--- src/rtl/game_session_ctrl_pkg.sv ---
// Shared Breakout session types: FSM state enum, BCD digit type and the
// 7-segment decoder used by the top-level HEX displays.
package game_pkg;

  typedef enum logic [2:0] {
    IDLE        = 3'd0,
    SERVE       = 3'd1,
    PLAY        = 3'd2,
    LEVEL_CLEAR = 3'd3,
    GAME_OVER   = 3'd4,
    VICTORY     = 3'd5
  } state_t;

  typedef logic [3:0] bcd_digit_t;

  // Active-low segments {g,f,e,d,c,b,a}; non-decimal codes blank the digit.
  function automatic logic [6:0] digit_to_seg(input bcd_digit_t d);
    logic [6:0] seg;
    case (d)
      4'd0: seg = 7'b1000000;
      4'd1: seg = 7'b1111001;
      4'd2: seg = 7'b0100100;
      4'd3: seg = 7'b0110000;
      4'd4: seg = 7'b0011001;
      4'd5: seg = 7'b0010010;
      4'd6: seg = 7'b0000010;
      4'd7: seg = 7'b1111000;
      4'd8: seg = 7'b0000000;
      4'd9: seg = 7'b0010000;
      default: seg = 7'b1111111;
    endcase
    return seg;
  endfunction

endpackage

--- src/rtl/game_session_ctrl_if.sv ---
// Session-controller bundle: collision/button inputs in, session status out.
// Events are level-free 1-cycle pulses (ball_died, brick_destroyed, refresh_tick)
// sampled on the next clk edge; start/launch are levels, edge-detected inside.
interface game_session_ctrl_if #(parameter int SCORE_DIGITS = 3);
  import game_pkg::*;

  logic                      refresh_tick;
  logic                      start;
  logic                      launch;
  logic                      ball_died;
  logic                      brick_destroyed;
  state_t                    state;
  logic                      field_reset;
  logic                      serve_hold;
  logic [2:0]                lives;
  logic [3:0]                level;
  logic [4*SCORE_DIGITS-1:0] score_bcd;
  logic                      game_over_on;
  logic                      victory_on;
  logic                      level_clear_on;
  logic [4*SCORE_DIGITS-1:0] high_score_bcd;

  modport master (
    output refresh_tick, start, launch, ball_died, brick_destroyed,
    input  state, field_reset, serve_hold, lives, level, score_bcd,
           game_over_on, victory_on, level_clear_on, high_score_bcd
  );

  modport slave (
    input  refresh_tick, start, launch, ball_died, brick_destroyed,
    output state, field_reset, serve_hold, lives, level, score_bcd,
           game_over_on, victory_on, level_clear_on, high_score_bcd
  );

endinterface

--- src/rtl/game_session_ctrl_bcd_score_counter.sv ---
// Packed BCD score register: saturating add of a single-digit value with
// ripple carry, synchronous clear, and magnitude compare against cmp_bcd.
module bcd_score_counter
  import game_pkg::*;
#(
  parameter int DIGITS = 3
) (
  input  logic                clk,
  input  logic                reset_n,
  input  logic                clear,
  input  logic                add_en,
  input  bcd_digit_t          add_val,
  input  logic [4*DIGITS-1:0] cmp_bcd,
  output logic [4*DIGITS-1:0] score_bcd,
  output logic                gt
);

  logic [4*DIGITS-1:0] sum_bcd;
  logic [4:0]          acc;
  logic [3:0]          carry;
  logic                carry_out;

  always_comb begin
    sum_bcd = '0;
    acc     = '0;
    carry   = add_val;
    for (int i = 0; i < DIGITS; i++) begin
      acc = {1'b0, score_bcd[4*i +: 4]} + {1'b0, carry};
      if (acc > 5'd9) begin
        sum_bcd[4*i +: 4] = 4'(acc - 5'd10);
        carry             = 4'd1;
      end else begin
        sum_bcd[4*i +: 4] = acc[3:0];
        carry             = 4'd0;
      end
    end
    carry_out = (carry != 4'd0);
  end

  // A carry out of the top digit pins the score at all nines.
  always_ff @(posedge clk) begin
    if (!reset_n || clear) begin
      score_bcd <= '0;
    end else if (add_en) begin
      score_bcd <= carry_out ? {DIGITS{4'h9}} : sum_bcd;
    end
  end

  // Valid BCD orders the same way as its packed binary image.
  assign gt = (score_bcd > cmp_bcd);

endmodule

--- src/rtl/game_session_ctrl.sv ---
// Breakout session sequencer: lives, levels, BCD score and timed banners.
// Optional HIGH_SCORE_EN adds a power-up-only best-score register.
module game_session_ctrl
  import game_pkg::*;
#(
  parameter int LIVES            = 3,
  parameter int BRICKS_PER_LEVEL = 28,
  parameter int NUM_LEVELS       = 3,
  parameter int BANNER_TICKS     = 360,
  parameter int SCORE_DIGITS     = 3
) (
  input  logic              clk,
  input  logic              reset_n,
  game_session_ctrl_if.slave bus
);

  localparam int TW = $clog2(BANNER_TICKS + 1);
  localparam int SW = 4 * SCORE_DIGITS;

  state_t         state_q;
  logic [2:0]     lives_q;
  logic [3:0]     level_q;
  logic [5:0]     bricks_q;
  logic [TW-1:0]  timer_q;
  logic           field_reset_q, serve_hold_q;
  logic           game_over_q, victory_q, clear_q;
  logic           start_prev, start_evt, launch_prev, launch_evt;
  logic [SW-1:0]  score;
  logic [SW-1:0]  best_cmp;
  logic           score_gt;

  logic in_banner, banner_done, brick_hit, last_brick, score_clr;

  assign in_banner   = (state_q == LEVEL_CLEAR) || (state_q == GAME_OVER) ||
                       (state_q == VICTORY);
  assign banner_done = in_banner && bus.refresh_tick &&
                       (timer_q == TW'(BANNER_TICKS - 1));
  assign brick_hit   = (state_q == PLAY) && bus.brick_destroyed && (bricks_q != 6'd0);
  assign last_brick  = brick_hit && (bricks_q == 6'd1);
  assign score_clr   = banner_done && (state_q != LEVEL_CLEAR);

  bcd_score_counter #(.DIGITS(SCORE_DIGITS)) u_score (
    .clk       (clk),
    .reset_n   (reset_n),
    .clear     (score_clr),
    .add_en    (brick_hit),
    .add_val   (level_q),
    .cmp_bcd   (best_cmp),
    .score_bcd (score),
    .gt        (score_gt)
  );

  always_ff @(posedge clk) begin
    if (!reset_n) begin
      state_q       <= IDLE;
      lives_q       <= 3'(LIVES);
      level_q       <= 4'd1;
      bricks_q      <= 6'(BRICKS_PER_LEVEL);
      timer_q       <= '0;
      field_reset_q <= 1'b0;
      serve_hold_q  <= 1'b1;
      game_over_q   <= 1'b0;
      victory_q     <= 1'b0;
      clear_q       <= 1'b0;
      start_prev    <= 1'b0;
      start_evt     <= 1'b0;
      launch_prev   <= 1'b0;
      launch_evt    <= 1'b0;
    end else begin
      start_prev    <= bus.start;
      start_evt     <= bus.start & ~start_prev;
      launch_prev   <= bus.launch;
      launch_evt    <= bus.launch & ~launch_prev;
      field_reset_q <= 1'b0;
      if (brick_hit) bricks_q <= bricks_q - 6'd1;
      if (in_banner) timer_q <= banner_done ? '0 : timer_q + TW'(bus.refresh_tick);

      case (state_q)
        IDLE: if (start_evt) begin
          state_q       <= SERVE;
          field_reset_q <= 1'b1;
        end
        SERVE: if (launch_evt) begin
          state_q      <= PLAY;
          serve_hold_q <= 1'b0;
        end
        PLAY: begin
          // Clearing the last brick beats a simultaneous ball loss.
          if (last_brick) begin
            serve_hold_q <= 1'b1;
            if (level_q == 4'(NUM_LEVELS)) begin
              state_q   <= VICTORY;
              victory_q <= 1'b1;
            end else begin
              state_q <= LEVEL_CLEAR;
              clear_q <= 1'b1;
            end
          end else if (bus.ball_died) begin
            serve_hold_q <= 1'b1;
            if (lives_q > 3'd1) begin
              lives_q <= lives_q - 3'd1;
              state_q <= SERVE;
            end else begin
              lives_q     <= 3'd0;
              state_q     <= GAME_OVER;
              game_over_q <= 1'b1;
            end
          end
        end
        LEVEL_CLEAR: if (banner_done) begin
          state_q       <= SERVE;
          level_q       <= level_q + 4'd1;
          bricks_q      <= 6'(BRICKS_PER_LEVEL);
          field_reset_q <= 1'b1;
          clear_q       <= 1'b0;
        end
        GAME_OVER, VICTORY: if (banner_done) begin
          state_q       <= IDLE;
          lives_q       <= 3'(LIVES);
          level_q       <= 4'd1;
          bricks_q      <= 6'(BRICKS_PER_LEVEL);
          field_reset_q <= 1'b1;
          game_over_q   <= 1'b0;
          victory_q     <= 1'b0;
        end
        default: state_q <= IDLE;
      endcase
    end
  end

`ifdef HIGH_SCORE_EN
  // Power-up value only; the game reset leaves the best score alone.
  logic [SW-1:0] high_q = '0;

  always_ff @(posedge clk) begin
    if (((state_q == GAME_OVER) || (state_q == VICTORY)) && score_gt)
      high_q <= score;
  end

  assign best_cmp           = high_q;
  assign bus.high_score_bcd = high_q;
`else
  logic unused_score_gt;
  assign unused_score_gt    = score_gt;
  assign best_cmp           = '0;
  assign bus.high_score_bcd = '0;
`endif

  assign bus.state          = state_q;
  assign bus.field_reset    = field_reset_q;
  assign bus.serve_hold     = serve_hold_q;
  assign bus.lives          = lives_q;
  assign bus.level          = level_q;
  assign bus.score_bcd      = score;
  assign bus.game_over_on   = game_over_q;
  assign bus.victory_on     = victory_q;
  assign bus.level_clear_on = clear_q;

endmodule

--- src/flat_wrapper.sv ---
// flat-port wrapper written by rule: the top's interface ports become plain ports
module game_session_ctrl_flat import game_pkg::*;
#(
  parameter int LIVES            = 3,
  parameter int BRICKS_PER_LEVEL = 28,
  parameter int NUM_LEVELS       = 3,
  parameter int BANNER_TICKS     = 360,
  parameter int SCORE_DIGITS     = 3
)
  (clk, reset_n, bus_refresh_tick, bus_start, bus_launch, bus_ball_died, bus_brick_destroyed, bus_state, bus_field_reset, bus_serve_hold, bus_lives, bus_level, bus_score_bcd, bus_game_over_on, bus_victory_on, bus_level_clear_on, bus_high_score_bcd);
  game_session_ctrl_if #(.SCORE_DIGITS(SCORE_DIGITS)) bus_i ();
  input  logic clk;
  input  logic reset_n;
  input wire logic [$bits(bus_i.refresh_tick)-1:0] bus_refresh_tick;
  input wire logic [$bits(bus_i.start)-1:0] bus_start;
  input wire logic [$bits(bus_i.launch)-1:0] bus_launch;
  input wire logic [$bits(bus_i.ball_died)-1:0] bus_ball_died;
  input wire logic [$bits(bus_i.brick_destroyed)-1:0] bus_brick_destroyed;
  output wire logic [$bits(bus_i.state)-1:0] bus_state;
  output wire logic [$bits(bus_i.field_reset)-1:0] bus_field_reset;
  output wire logic [$bits(bus_i.serve_hold)-1:0] bus_serve_hold;
  output wire logic [$bits(bus_i.lives)-1:0] bus_lives;
  output wire logic [$bits(bus_i.level)-1:0] bus_level;
  output wire logic [$bits(bus_i.score_bcd)-1:0] bus_score_bcd;
  output wire logic [$bits(bus_i.game_over_on)-1:0] bus_game_over_on;
  output wire logic [$bits(bus_i.victory_on)-1:0] bus_victory_on;
  output wire logic [$bits(bus_i.level_clear_on)-1:0] bus_level_clear_on;
  output wire logic [$bits(bus_i.high_score_bcd)-1:0] bus_high_score_bcd;
  assign bus_i.refresh_tick = bus_refresh_tick;
  assign bus_i.start = bus_start;
  assign bus_i.launch = bus_launch;
  assign bus_i.ball_died = bus_ball_died;
  assign bus_i.brick_destroyed = bus_brick_destroyed;
  assign bus_state = bus_i.state;
  assign bus_field_reset = bus_i.field_reset;
  assign bus_serve_hold = bus_i.serve_hold;
  assign bus_lives = bus_i.lives;
  assign bus_level = bus_i.level;
  assign bus_score_bcd = bus_i.score_bcd;
  assign bus_game_over_on = bus_i.game_over_on;
  assign bus_victory_on = bus_i.victory_on;
  assign bus_level_clear_on = bus_i.level_clear_on;
  assign bus_high_score_bcd = bus_i.high_score_bcd;
  game_session_ctrl #(.LIVES(LIVES), .BRICKS_PER_LEVEL(BRICKS_PER_LEVEL), .NUM_LEVELS(NUM_LEVELS), .BANNER_TICKS(BANNER_TICKS), .SCORE_DIGITS(SCORE_DIGITS)) u_core (.clk(clk), .reset_n(reset_n), .bus(bus_i));
endmodule
--- config.mk ---
export PLATFORM = ihp-sg13g2
export DESIGN_NAME = game_session_ctrl_flat
export DESIGN_NICKNAME = d
export VERILOG_FILES = /design/src/rtl/game_session_ctrl_pkg.sv /design/src/rtl/game_session_ctrl_if.sv /design/src/rtl/game_session_ctrl_bcd_score_counter.sv /design/src/rtl/game_session_ctrl.sv /design/src/flat_wrapper.sv
export SDC_FILE = /design/constraint.sdc
export NUM_CORES = 1
export LEC_CHECK = 0
export BUFFER_PORTS_ARGS = -buffer_cell sg13g2_buf_4
export CAP_MARGIN = 40
export CORE_UTILIZATION = 53
export CTS_BUF_LIST = sg13g2_buf_2 sg13g2_buf_4 sg13g2_buf_8
export DETAILED_ROUTE_END_ITERATION = 6
export PLACE_DENSITY = 0.79
export SKIP_CTS_REPAIR_TIMING = 1
export SLEW_MARGIN = 20
export SYNTH_ARGS = -nofsm -noshare
export SYNTH_HDL_FRONTEND = slang
export SYNTH_SLANG_ARGS = --single-unit
--- constraint.sdc ---
create_clock -name clk -period 1.4 [get_ports clk]
set_input_delay 0.07 -clock clk [delete_from_list [all_inputs] [get_ports clk]]
set_output_delay 0.07 -clock clk [all_outputs]
set_load 0.1 [all_outputs]
== Yosys cells after proc, flatten, opt, wreduce, memory -nomap -nowiden ==
Cells that the tools add are included.
Word-level totals
  flip-flop bits (word level): 46
  logic and storage cells: 125
Cells by class
  $add $sub $neg: 10
  $lt $le $gt $ge: 4
  eq/ne operators: 20
  mux-type cells: 46
  bitwise gates (word level): 4
  reduce and logical (&&, ||, !) cells: 26
Operators with widths (count)
  $mux W3: 12
  $mux W4: 5
  $mux W6: 3
  $mux W1: 16
  $gt A5 B4 Y1 const B: 3
  $pmux W3 S5: 1
  $mux W12: 1
  $reduce_and A4 Y1: 3
  $sub A4 B4 Y4 const B: 3
  $add A4 B1 Y5: 2
  $ne A2 B1 Y1 const B: 5
  $ne A2 B2 Y1 const B: 5
  $pmux W1 S2: 5
  $reduce_and A5 Y1: 2
  $add A9 B1 Y9: 1
  $eq A9 B9 Y1 const B: 1
  $mux W9: 1
  $pmux W4 S2: 1
  $reduce_bool A2 Y1: 4
  $eq A3 B2 Y1 const B: 2
  $eq A3 B3 Y1 const B: 2
  $eq A6 B1 Y1 const B: 1
  $logic_and A1 B1 Y1: 6
  $ne A3 B2 Y1 const B: 2
  other kinds (18): 23

== Longest topological paths before layout ==
Gate-level depths: netlist of run 1.
  depth in word-level cells: 11
  depth in mapped cells: 9

== Hierarchy ==
A second synthesis of run 1 with hierarchy kept.
Unflattened totals
  cells, all modules: 390
  area total of the unflattened synthesis: 5691.6 sq um
Modules (own cells, without submodules)
  game_session_ctrl: instances 1, cells an instance 206, area each 3338.5 sq um, sequential area each 1665.6 sq um
  bcd_score_counter: instances 1, cells an instance 184, area each 2353.1 sq um, sequential area each 587.9 sq um

== Worst setup path before layout of run 1 ==
Ideal clock, no wire load.
  kind: register to register
  start: reg u_core.level_q[0] (netlist: u_core.bus.level[0])
  end: reg u_core.u_score.score_bcd[4]
  library setup time: 0.138 ns
  arrival time: 1.630 ns
  setup slack: -0.368 ns
  stages on the path, launching flop included: 9
  path buffers: 1
  period minus slack after synthesis: 1.768 ns
  path through: dfrbpq_1 a22oi_1 o21ai_1 buf_2 a21o_1 a21oi_2 nor3_1 mux2_1 a221oi_1
Between the ends
  longest elaborated chain between the ends: 11
  elaborated cells on any way between the ends: 13
  classes of those cells: 4 x add/sub; 3 x order compare; 5 x mux; 1 x reduce/logical
RTL lines
  start, declared: line game_session_ctrl.sv:22  | logic [3:0] level_q;
  start signal, assigned: line game_session_ctrl.sv:112  | level_q <= level_q + 4'd1;
  $add A4 B4 Y5 (*): line game_session_ctrl_bcd_score_counter.sv:28  | acc = {1'b0, score_bcd[4*i +: 4]} + {1'b0, carry};
  $gt A5 B4 Y1 (*): line game_session_ctrl_bcd_score_counter.sv:29  | if (acc > 5'd9) begin
  $mux W1 (*): line game_session_ctrl_bcd_score_counter.sv:29
  $add A4 B1 Y5 (*): line game_session_ctrl_bcd_score_counter.sv:28
  $gt A5 B4 Y1: line game_session_ctrl_bcd_score_counter.sv:29
  $mux W1: line game_session_ctrl_bcd_score_counter.sv:29
  $add A4 B1 Y5: line game_session_ctrl_bcd_score_counter.sv:28
  $gt A5 B4 Y1: line game_session_ctrl_bcd_score_counter.sv:29
  $mux W1: line game_session_ctrl_bcd_score_counter.sv:29
  $reduce_bool A4 Y1: line game_session_ctrl_bcd_score_counter.sv:37  | carry_out = (carry != 4'd0);
  $mux W12 (*): line game_session_ctrl_bcd_score_counter.sv:45  | score_bcd <= carry_out ? {DIGITS{4'h9}} : sum_bcd;
  end signal, assigned: line game_session_ctrl_bcd_score_counter.sv:45
  end, declared: line game_session_ctrl_bcd_score_counter.sv:14  | output logic [4*DIGITS-1:0] score_bcd,
Every way passes the cells marked *; elsewhere a longest branch is shown, timed or not.
A chain may end at the register's enable or synchronous reset.

== Final worst setup path of run 1 ==
  start: reg u_core.u_score.score_bcd[1]
  end: reg u_core.u_score.score_bcd[9]
Between the ends
  longest elaborated chain between the ends: 11
  elaborated cells on any way between the ends: 13
  classes of those cells: 4 x add/sub; 3 x order compare; 5 x mux; 1 x reduce/logical
RTL lines (line)
  $add A4 B4 Y5 (*): game_session_ctrl_bcd_score_counter.sv:28
  $gt A5 B4 Y1 (*): game_session_ctrl_bcd_score_counter.sv:29
  $mux W1 (*): game_session_ctrl_bcd_score_counter.sv:29
  $add A4 B1 Y5 (*): game_session_ctrl_bcd_score_counter.sv:28
  $gt A5 B4 Y1 (*): game_session_ctrl_bcd_score_counter.sv:29
  $mux W1 (*): game_session_ctrl_bcd_score_counter.sv:29
  $add A4 B1 Y5 (*): game_session_ctrl_bcd_score_counter.sv:28
  $gt A5 B4 Y1: game_session_ctrl_bcd_score_counter.sv:29
  $mux W1: game_session_ctrl_bcd_score_counter.sv:29
  $reduce_bool A4 Y1: game_session_ctrl_bcd_score_counter.sv:37
  $mux W12 (*): game_session_ctrl_bcd_score_counter.sv:45
Marked as above.

==> results of run 1 <==
## registers in the layout, indices dropped and copies added, names as in the netlist
| signal | count |
|---|---|
| u_core.start_evt | 1 |
| u_core.bricks_q | 6 |
| u_core.bus.level_clear_on | 1 |
| u_core.bus.field_reset | 1 |
| u_core.bus.game_over_on | 1 |
| u_core.launch_evt | 1 |
| u_core.timer_q | 9 |
| u_core.bus.serve_hold | 1 |
| u_core.u_score.score_bcd | 12 |
| u_core.start_prev | 1 |
| u_core.bus.lives | 3 |
| u_core.bus.state | 3 |
| u_core.bus.victory_on | 1 |
| u_core.bus.level | 4 |
| u_core.launch_prev | 1 |
## Yosys cell counts (all sizes together), types with 3 or more instances
cell    instances
a21o            8
a21oi          33
a221oi         11
a22oi           4
and2           16
and3            5
buf            24
dfrbpq         46
inv            17
mux2            3
nand2          31
nand2b         14
nand3          12
nand4           5
nor2           39
nor2b           7
nor3           17
nor4            3
o21ai          27
or2             5
or3             7
xnor2          13
xor2            6
## worst max-delay path, cell delays in order (launching register included)
cell and delay (ns):
dfrbpq_2 0.22, a22oi_1 0.09, o21ai_1 0.13, buf_2 0.13, buf_1 0.08, a21o_1 0.11, a21oi_2 0.10, nor3_2 0.16
mux2_1 0.20, a21oi_2 0.06
## power groups by stage
stage                     registers [mW]  logic [mW]  clock network [mW]
final                               1.95        1.07               0.596
after global routing                1.95        1.16               0.677
after CTS                           1.94        1.01               0.619
after detailed placement            1.97        1.00                   0
after global placement              1.96       0.998                   0
after floorplan                     2.19       0.557                   0
## stage by stage
step | setup TNS, ns | utilization (%) | setup WS, ns | total power [mW]
after floorplan | -0.564 | - | -0.0892 | 2.75
after global placement | 0 | 66.5 | 0.00741 | 2.96
after detailed placement | -0.0122 | 66.5 | -0.00857 | 2.97
after CTS | -0.0742 | 68.4 | -0.0263 | 3.57
after global routing | -0.753 | 71.2 | -0.0930 | 3.79
final | -0.0148 | 71.2 | -0.0107 | 3.61
## worst min path at each step
stage	startpoint	to	slack, ns	depth (start not counted)
finish	reset_n	u_core.bus.state[0]	0.1	3
floorplan	bus_launch	u_core.launch_prev	0.17	1
global route	reset_n	u_core.timer_q[6]	0.10	3
CTS	bus_start	u_core.start_prev	-0.02	2
detailed placement	u_core.start_prev	u_core.start_evt	0.22	1
global placement	u_core.start_prev	u_core.start_evt	0.22	1
## cells by family (layout without fill, tap and decap cells)
kind of cell	after synthesis	count (layout)
simple gates	164	164
compound gates	83	83
flops	46	46
buf+inv	41	120
xor+xnor	19	19
mux	3	3
other cells	2	58
## layout make-up
cell class              instances  area [um2]  share of cell area, %
clock inverters                 2        10.9                  0.164
flip-flops and latches         46        2280                   34.2
repair buffers                 88         942                   14.1
clock buffers                  13         167                   2.51
inverters                      17        94.3                   1.42
multi-input cells             269        2750                   41.3
tie cells                      58         421                   6.32
## metal layers
layer   track usage [%]  vias to the layer above  part of all wire (%)
Metal1                -                     1468                     -
Metal2             19.8                     1235                    54
Metal3             12.6                       53                    44
Metal4           0.0522                        2                   2.3
Metal5                0                        -                  0.12
==> reports/results.md, run 1 <==
Critical path
- Critical Path Start: u_core.u_score.score_bcd[1]
- Critical Path End: u_core.u_score.score_bcd[9]
- type of element launching the critical path: flop
- cell depth of the worst flop-to-flop path: 9
- reg-to-reg startpoint: u_core.u_score.score_bcd[1]
- WS Path Type: flop to flop
- R2R Setup Slk: -0.01 ns
- worst reg2reg path endpoint: u_core.u_score.score_bcd[9]
- endpoint type of the worst setup path: flop
- worst endpoint required time: 1.51 ns
- arrival time reported for the critical path endpoint: 1.52 ns
- Max Fanout on Critical Path: 6

STA
- Relative slew margins: 90.4%
- WHS: 0.0982 ns
- Post-Route Skew: 0.00582 ns
- final setup violation count: 3
- period utilization: 101%
- crit path time final: 1.41 ns
- final max-slew violation count: 0
- max-fanout violation count: 0
- achievable frequency: 0.709 GHz
- post-layout worst setup margin: -0.0107 ns
- final hold violation count: 0
- RSZ-0062 raised after global routing: yes
- slew at the pin closest to its max-slew limit: 0.241 ns

Synthesis
- predominant post-synthesis flop cell: dfrbpq_1
- fraction of post-synthesis cell area in the top cell type by area: 43.2%
- synthesized instance count: 358
- Synth Area per Inst: 14.6 um2
- flops & latches, synth: 46
- mux contribution to synthesized area: 1.04%
- fraction of the mapped netlist area in compound gates: 16.6%
- top cells by area in the synthesized netlist: dfrbpq_1, nor2_1, a21oi_1
- distinct cell type count of the synthesized netlist: 37
- combinational family with the most area after synthesis: simple AND/OR/NAND/NOR gates
- post-synthesis simple-gate area fraction: 28.1%
- leading area contributor after synthesis: dfrbpq_1
- sequential-to-total area share from yosys stat: 43.2%
- Yosys warning total: 1
- Mapped Area: 5220 um2
- area share of xor/xnor cells in the synthesized design: 5.28%

Cells and area
- diodes inserted: 0
- post-route cell area: 6660 um2
- fraction of final layout cells sized beyond drive strength 1: 19.3%
- number of inserted filler cells in the final layout: 462
- most frequent cells in the layout: tiehi, buf_1, buf_4, nor2_1, dfrbpq_1
- final layout net count: 496
- final cell count without fillers: 493
- most common cell after layout, fill and taps aside: tiehi
- Area Overhead vs Synth: 27.5%

Place
- number of port buffers: 33
- Final HPWL DP: 7.86 mm
- final weighted congestion of routability-driven global placement: 0.490
- number of placed cells counting well taps: 456
- area post-placement: 6220 um2

Floorplanning
- effective utilization at floorplan: 55.9%
- I/O pin cnt: 46
- area of the placeable core: 9340 um2
- std cell rows: 25
- y dimension of the die: 134 um
- die outline width: 134 um
- Tap Count: 0
- floorplan die area: 18000 um2

Flow run
- number of max-capacitance violations reported: 0

Drt
- post-detailed-routing wire length: 10.1 mm
- post-detailed-route count of antenna-violating nets: 0
- total Metal4 wirelength after detailed routing: 231 um
- DR vias: 2758
- Iteration-0 DRC Markers: 183
- Metal2 routed wirelength after detailed routing: 5.41 mm
- Vias per Instance: 5.59
- routed length on Metal3: 4.46 mm
- first drt pass iteration count: 4
- average wire per standard cell: 20.5 um
- number of remaining DRC errors: 0

Pwr
- pwr dens: 542 nW/um2
- NetSw: 1.08 mW
- Comb power frac: 29.6%
- switching fraction of total power: 30.0%
- part of the power in registers: 53.9%
- VDD IR-drop max: 0.00554 V
- internal power contribution: 2.53 mW
- Lkg Pwr: 201 nW
- power share of the clock group: 16.5%

Clock network
- clock sink count: 46
- CTS tree: done
- clock input transition at the sequential cells of the worst setup and hold paths: 0.05 ns
- deepest clock path buffer count: 2
- clock network latency to the later pin of the worst-skew pair: 0.24 ns
- clock root buffer master: buf_4
- CTS H-Tree Depth: 3
- number of buffers created by CTS: 9

Hold path
- Hold Crit Class: input port to flop

GRT
- GRT Total Usage: 7.90%
- aggregate global routing overflow: 0
- maximum number of pins on one net before global-route repair: 9
- vias in the first global route: 2709
- wire length of the first global-routing pass: 16.2 mm
- antenna violations before repair: 0

Status
- run status: finished, violations left
- violated checks: negative setup slack

Note: power is estimated with default switching activity, not from simulation.
==> run 2: changes to the inputs <==
==> constraint.sdc (replaced) <==
create_clock -name clk -period 1.4 [get_ports clk]
set_input_delay 0.21 -clock clk [delete_from_list [all_inputs] [get_ports clk]]
set_output_delay 0.21 -clock clk [all_outputs]
set_load 0.1 [all_outputs]
==> run 2 against run 1 <==
- sequential cell count stayed put
- the flow still finishes with violations (negative setup slack)
- design area down 0.54%
- wire length rose by 3.5%
- via count grew 1.8%
- sequential power hardly changed
- combinational power about the same
- sequential share of layout area is 0.19 points higher
- clock power increased by 3%
- maximum frequency fell by 0.50%
- core utilization fell by 0.39 points
- highest routed layer is now Metal4
- count of clock-buffer cells in the layout grew 1
==> reports/results.md, run 2 (synthesis gave the netlist of run 1 again) <==
STA
- final hold violation count: 0
- Relative slew margins: 90.9%
- final setup violation count: 2
- RSZ-0062 raised after global routing: yes
- max-fanout violation count: 0
- crit path time final: 1.42 ns
- post-layout worst setup margin: -0.0177 ns
- Post-Route Skew: 0.0107 ns
- final max-slew violation count: 0
- slew at the pin closest to its max-slew limit: 0.227 ns
- achievable frequency: 0.705 GHz
- period utilization: 101%
- WHS: 0.139 ns

Flow run
- number of max-capacitance violations reported: 0

Place
- Final HPWL DP: 7.99 mm
- number of port buffers: 33
- final weighted congestion of routability-driven global placement: 0.490
- Setup WS pre-CTS: 0.0121 ns
- area post-placement: 6210 um2

Floorplanning
- I/O pin cnt: 46
- effective utilization at floorplan: 55.9%
- std cell rows: 25
- Tap Count: 0
- area of the placeable core: 9340 um2
- y dimension of the die: 134 um
- die outline width: 134 um
- floorplan die area: 18000 um2

Pwr
- pwr dens: 546 nW/um2
- VDD IR-drop max: 0.0105 V
- Lkg Pwr: 203 nW

Clock network
- clock network latency to the later pin of the worst-skew pair: 0.23 ns
- CTS tree: done
- clock sink count: 46
- CTS H-Tree Depth: 3
- number of buffers created by CTS: 9
- clock input transition at the sequential cells of the worst setup and hold paths: 0.05 ns
- deepest clock path buffer count: 2
- clock root buffer master: buf_4

GRT
- maximum number of pins on one net before global-route repair: 9
- antenna violations before repair: 0
- aggregate global routing overflow: 0
- wire length of the first global-routing pass: 16.4 mm
- GRT Total Usage: 7.91%
- vias in the first global route: 2776

Cells and area
- fraction of final layout cells sized beyond drive strength 1: 19.0%
- post-route cell area: 6620 um2
- max FFs per register: 12
- most common cell after layout, fill and taps aside: buf_1
- Area Overhead vs Synth: 26.8%
- registers with the most flip-flops: u_core.u_score.score_bcd x12, u_core.timer_q x9, u_core.bricks_q x6
- largest register by flop count: u_core.u_score.score_bcd
- diodes inserted: 0
- most frequent cells in the layout: buf_1, tiehi, buf_4, nor2_1, dfrbpq_1
- final layout net count: 496
- post-route core utilization: 70.9%

Critical path
- type of element launching the critical path: flop
- highest-delay cell along the critical path: or3_1
- worst endpoint required time: 1.51 ns
- top cell family by delay on the critical path: simple AND/OR/NAND/NOR gates
- logic depth of the worst setup path including buffers: 9
- endpoint type of the worst setup path: flop
- CP Cell Sequence: a22oi_1, o21ai_1, buf_2, a21oi_2, or3_1, buf_1, or3_1, nor4_1, nor3_1
- arrival time reported for the critical path endpoint: 1.53 ns
- R2R Setup Slk: -0.02 ns
- WS Path Type: flop to flop
- reg-to-reg startpoint: u_core.u_score.score_bcd[0]
- Max Fanout on Critical Path: 6
- worst reg2reg path endpoint: u_core.u_score.score_bcd[8]
- cell depth of the worst flop-to-flop path: 9
- largest stage delay on the critical path: 0.22 ns
- Critical Path Start: u_core.u_score.score_bcd[0]
- Most common cell on crit path: or3_1
- buffering stage count on the worst path with inverters included: 2
- Critical Path End: u_core.u_score.score_bcd[8]

Status
- violated checks: negative setup slack
- run status: finished, violations left

Drt
- post-detailed-routing wire length: 10.5 mm
- average wire per standard cell: 21.2 um
- post-detailed-route count of antenna-violating nets: 0
- Vias per Instance: 5.68
- Iteration-0 DRC Markers: 175
- routed length on Metal3: 4.49 mm
- total Metal4 wirelength after detailed routing: 440 um
- first drt pass iteration count: 6
- DR vias: 2807
- number of remaining DRC errors: 0
- Metal2 routed wirelength after detailed routing: 5.54 mm

Hold path
- Hold Crit Class: input port to flop
- worst hold path depth: 2

[run 2: metrics by stage]
step	setup TNS, ns	total power, mW	instances
floorplan	-0.564	2.75	414
global placement	0	2.96	455
detailed placement	0	2.97	455
CTS	-0.00569	3.58	471
global route	-0.811	3.78	494
finish	-0.0322	3.62	494
[run 2: cell type report]
type	count	area (um2)
multi-input cells	269	2750
tie cells	58	421
fillers	459	2720
clock inverters	2	10.9
clock buffers	14	176
inverters	17	94.3
flip-flops and latches	46	2280
repair buffers	88	898
[run 2: power by group]
| group | switching (mW) | internal, mW |
|---|---|---|
| Sequential | 0.0671 | 1.88 |
| Clock | 0.306 | 0.309 |
| Combinational | 0.718 | 0.335 |
| Total | 1.09 | 2.52 |
[run 2: worst register-to-register path, stage delays in order (launching register included)]
cell and delay (ns):
dfrbpq_2 0.21, a22oi_1 0.09, o21ai_1 0.12, buf_2 0.14
a21oi_2 0.06, or3_1 0.22, buf_1 0.10, or3_1 0.16
nor4_1 0.13, nor3_1 0.07
[run 2: how the worst min path moves through the flow]
stage | slack (ns) | startpoint | end
floorplan | 0.21 | u_core.launch_prev | u_core.launch_evt
global placement | 0.22 | u_core.start_prev | u_core.start_evt
detailed placement | 0.22 | u_core.start_prev | u_core.start_evt
CTS | 0.13 | bus_launch | u_core.launch_prev
global route | 0.12 | bus_launch | u_core.launch_prev
finish | 0.14 | bus_launch | u_core.launch_prev
[run 2: routing by layer]
layer	share of wire, %	vias to the layer above	global-route usage (%)
Metal2	53	1262	20.2
Metal3	43	78	12.3
Metal4	4.2	0	0
Metal5	0	-	0
Metal1	-	1467	-
==> run 3: changes to the inputs <==
Settings changed: RECOVER_POWER set to 25.
==> run 3 against run 2 <==
- the flow still finishes with violations (negative setup slack)
- critical path depth stayed put
- via count is 0.39% lower
- clock power about the same
- count of clock-buffer cells in the layout is the same
- core utilization shrank 0.85 points
- first-iteration DRC count down 1.1%
- die area did not move
- total power decreased by 0.50%
- design area down 1.2%
- global-route usage stayed put
- cell count did not move
- largest cell class unchanged
==> reports/results.md, run 3 (synthesis gave the netlist of run 1 again) <==
Status
- run status: finished, violations left
- violated checks: negative setup slack

Critical path
- largest stage delay on the critical path: 0.22 ns
- worst endpoint required time: 1.51 ns
- top cell family by delay on the critical path: simple AND/OR/NAND/NOR gates
- WS Path Type: flop to flop
- Most common cell on crit path: or3_1
- reg-to-reg startpoint: u_core.u_score.score_bcd[0]
- cell depth of the worst flop-to-flop path: 9
- endpoint type of the worst setup path: flop
- CP Cell Sequence: a22oi_1, o21ai_1, buf_2, a21oi_2, or3_1, buf_1, or3_1, nor4_1, nor3_1
- buffering stage count on the worst path with inverters included: 2
- arrival time reported for the critical path endpoint: 1.52 ns
- Max Fanout on Critical Path: 6
- worst reg2reg path endpoint: u_core.u_score.score_bcd[8]
- highest-delay cell along the critical path: or3_1
- type of element launching the critical path: flop
- R2R Setup Slk: -0.02 ns

Drt
- post-detailed-route count of antenna-violating nets: 0
- first drt pass iteration count: 6
- number of remaining DRC errors: 0
- Iteration-0 DRC Markers: 173
- Metal2 routed wirelength after detailed routing: 5.58 mm
- routed length on Metal3: 4.47 mm
- highest metal layer with signal wires: Metal4
- Vias per Instance: 5.66
- average wire per standard cell: 21.2 um
- DR vias: 2796
- total Metal4 wirelength after detailed routing: 432 um
- post-detailed-routing wire length: 10.5 mm

STA
- final setup violation count: 2
- slew at the pin closest to its max-slew limit: 0.428 ns
- Relative slew margins: 82.9%
- post-layout worst setup margin: -0.0164 ns
- final hold violation count: 0
- final max-slew violation count: 0
- crit path time final: 1.42 ns
- achievable frequency: 0.706 GHz
- RSZ-0062 raised after global routing: yes
- period utilization: 101%
- max-fanout violation count: 0
- Post-Route Skew: 0.0102 ns

Clock network
- clock input transition at the sequential cells of the worst setup and hold paths: 0.05 ns
- CTS H-Tree Depth: 3
- deepest clock path buffer count: 2
- number of buffers created by CTS: 9
- clock sink count: 46
- clock root buffer master: buf_4
- CTS tree: done
- clock network latency to the later pin of the worst-skew pair: 0.23 ns

Place
- final weighted congestion of routability-driven global placement: 0.490
- number of port buffers: 33
- Setup WS pre-CTS: 0.0121 ns
- Final HPWL DP: 7.99 mm

Pwr
- Lkg Pwr: 205 nW
- VDD IR-drop max: 0.0130 V
- total power: 3.60 mW
- pwr dens: 550 nW/um2

Cells and area
- largest register by flop count: u_core.u_score.score_bcd
- most frequent cells in the layout: buf_1, tiehi, nor2_1, dfrbpq_1, buf_4
- Area Overhead vs Synth: 25.3%
- most common cell after layout, fill and taps aside: buf_1
- final layout net count: 496
- number of inserted filler cells in the final layout: 470
- post-route core utilization: 70.0%
- registers with the most flip-flops: u_core.u_score.score_bcd x12, u_core.timer_q x9, u_core.bricks_q x6
- diodes inserted: 0
- max FFs per register: 12
- fraction of final layout cells sized beyond drive strength 1: 16.8%

Floorplanning
- I/O pin cnt: 46
- floorplan die area: 18000 um2
- y dimension of the die: 134 um
- effective utilization at floorplan: 55.9%
- die outline width: 134 um
- Tap Count: 0
- area of the placeable core: 9340 um2
- std cell rows: 25

Flow run
- number of max-capacitance violations reported: 0

GRT
- antenna violations before repair: 0
- GRT Total Usage: 7.91%
- aggregate global routing overflow: 0
- vias in the first global route: 2776
- wire length of the first global-routing pass: 16.4 mm
- maximum number of pins on one net before global-route repair: 9

Hold path
- worst hold path depth: 2
- WHS Endpoint: u_core.launch_prev
- Hold Crit Class: input port to flop
- startpoint of the tightest hold check path: bus_launch

==> run 3: cell count changes in the layout (fill, tap and decap cells not counted) <==
cell,previous run,this run
buf_1,47,58
buf_4,43,32
==> run 3: worst reg2reg max path, stage delays in order, from the launching register on <==
cell and delay (ns):
dfrbpq_2 0.21, a22oi_1 0.09, o21ai_1 0.12, buf_2 0.14
a21oi_2 0.06, or3_1 0.22, buf_1 0.10, or3_1 0.16
nor4_1 0.13, nor3_1 0.07
==> run 3: worst max-delay path by stage <==
stage | startpoint | slack (ns) | depth (start not counted) | end
after floorplan | u_core.bus.level[0] | -0.09 | 8 | u_core.u_score.score_bcd[4]
after global placement | u_core.u_score.score_bcd[2] | 0.02 | 7 | u_core.u_score.score_bcd[1]
after detailed placement | u_core.u_score.score_bcd[2] | 0.01 | 7 | u_core.u_score.score_bcd[4]
after CTS | u_core.u_score.score_bcd[2] | -0.006 | 7 | u_core.u_score.score_bcd[4]
after global routing | u_core.bus.level[1] | -0.1 | 9 | u_core.u_score.score_bcd[8]
final | u_core.u_score.score_bcd[0] | -0.02 | 9 | u_core.u_score.score_bcd[8]
==> run 3: layout make-up <==
| cell class | instances | area [um2] | area share [%] |
|---|---|---|---|
| multi-input cells | 269 | 2750 | 42.0 |
| flip-flops and latches | 46 | 2280 | 34.8 |
| repair buffers | 88 | 818 | 12.5 |
| tie cells | 58 | 421 | 6.44 |
| clock buffers | 14 | 176 | 2.69 |
| inverters | 17 | 94.3 | 1.44 |
| clock inverters | 2 | 10.9 | 0.166 |
==> run 3: metrics by stage <==
step | cell area [um2] | setup TNS [ns] | hold slack (ns) | std cells
floorplan | 5690 | -0.564 | 0.214 | 414
global placement | 6210 | 0 | 0.217 | 455
detailed placement | 6210 | 0 | 0.221 | 455
CTS | 6390 | -0.00569 | 0.126 | 471
global route | 6540 | -0.812 | 0.116 | 494
finish | 6540 | -0.0280 | 0.144 | 494
==> run 3: where the power goes <==
group          switching, mW  total [mW]  internal (mW)
Clock                  0.303       0.612          0.309
Sequential            0.0661        1.95           1.88
Combinational          0.719        1.04          0.319
==> run 3: layer usage <==
metal	global-route usage [%]	vias to the layer above
Metal5	0	-
Metal4	0	0
Metal3	12.3	70
Metal2	20.2	1258
Metal1	-	1468
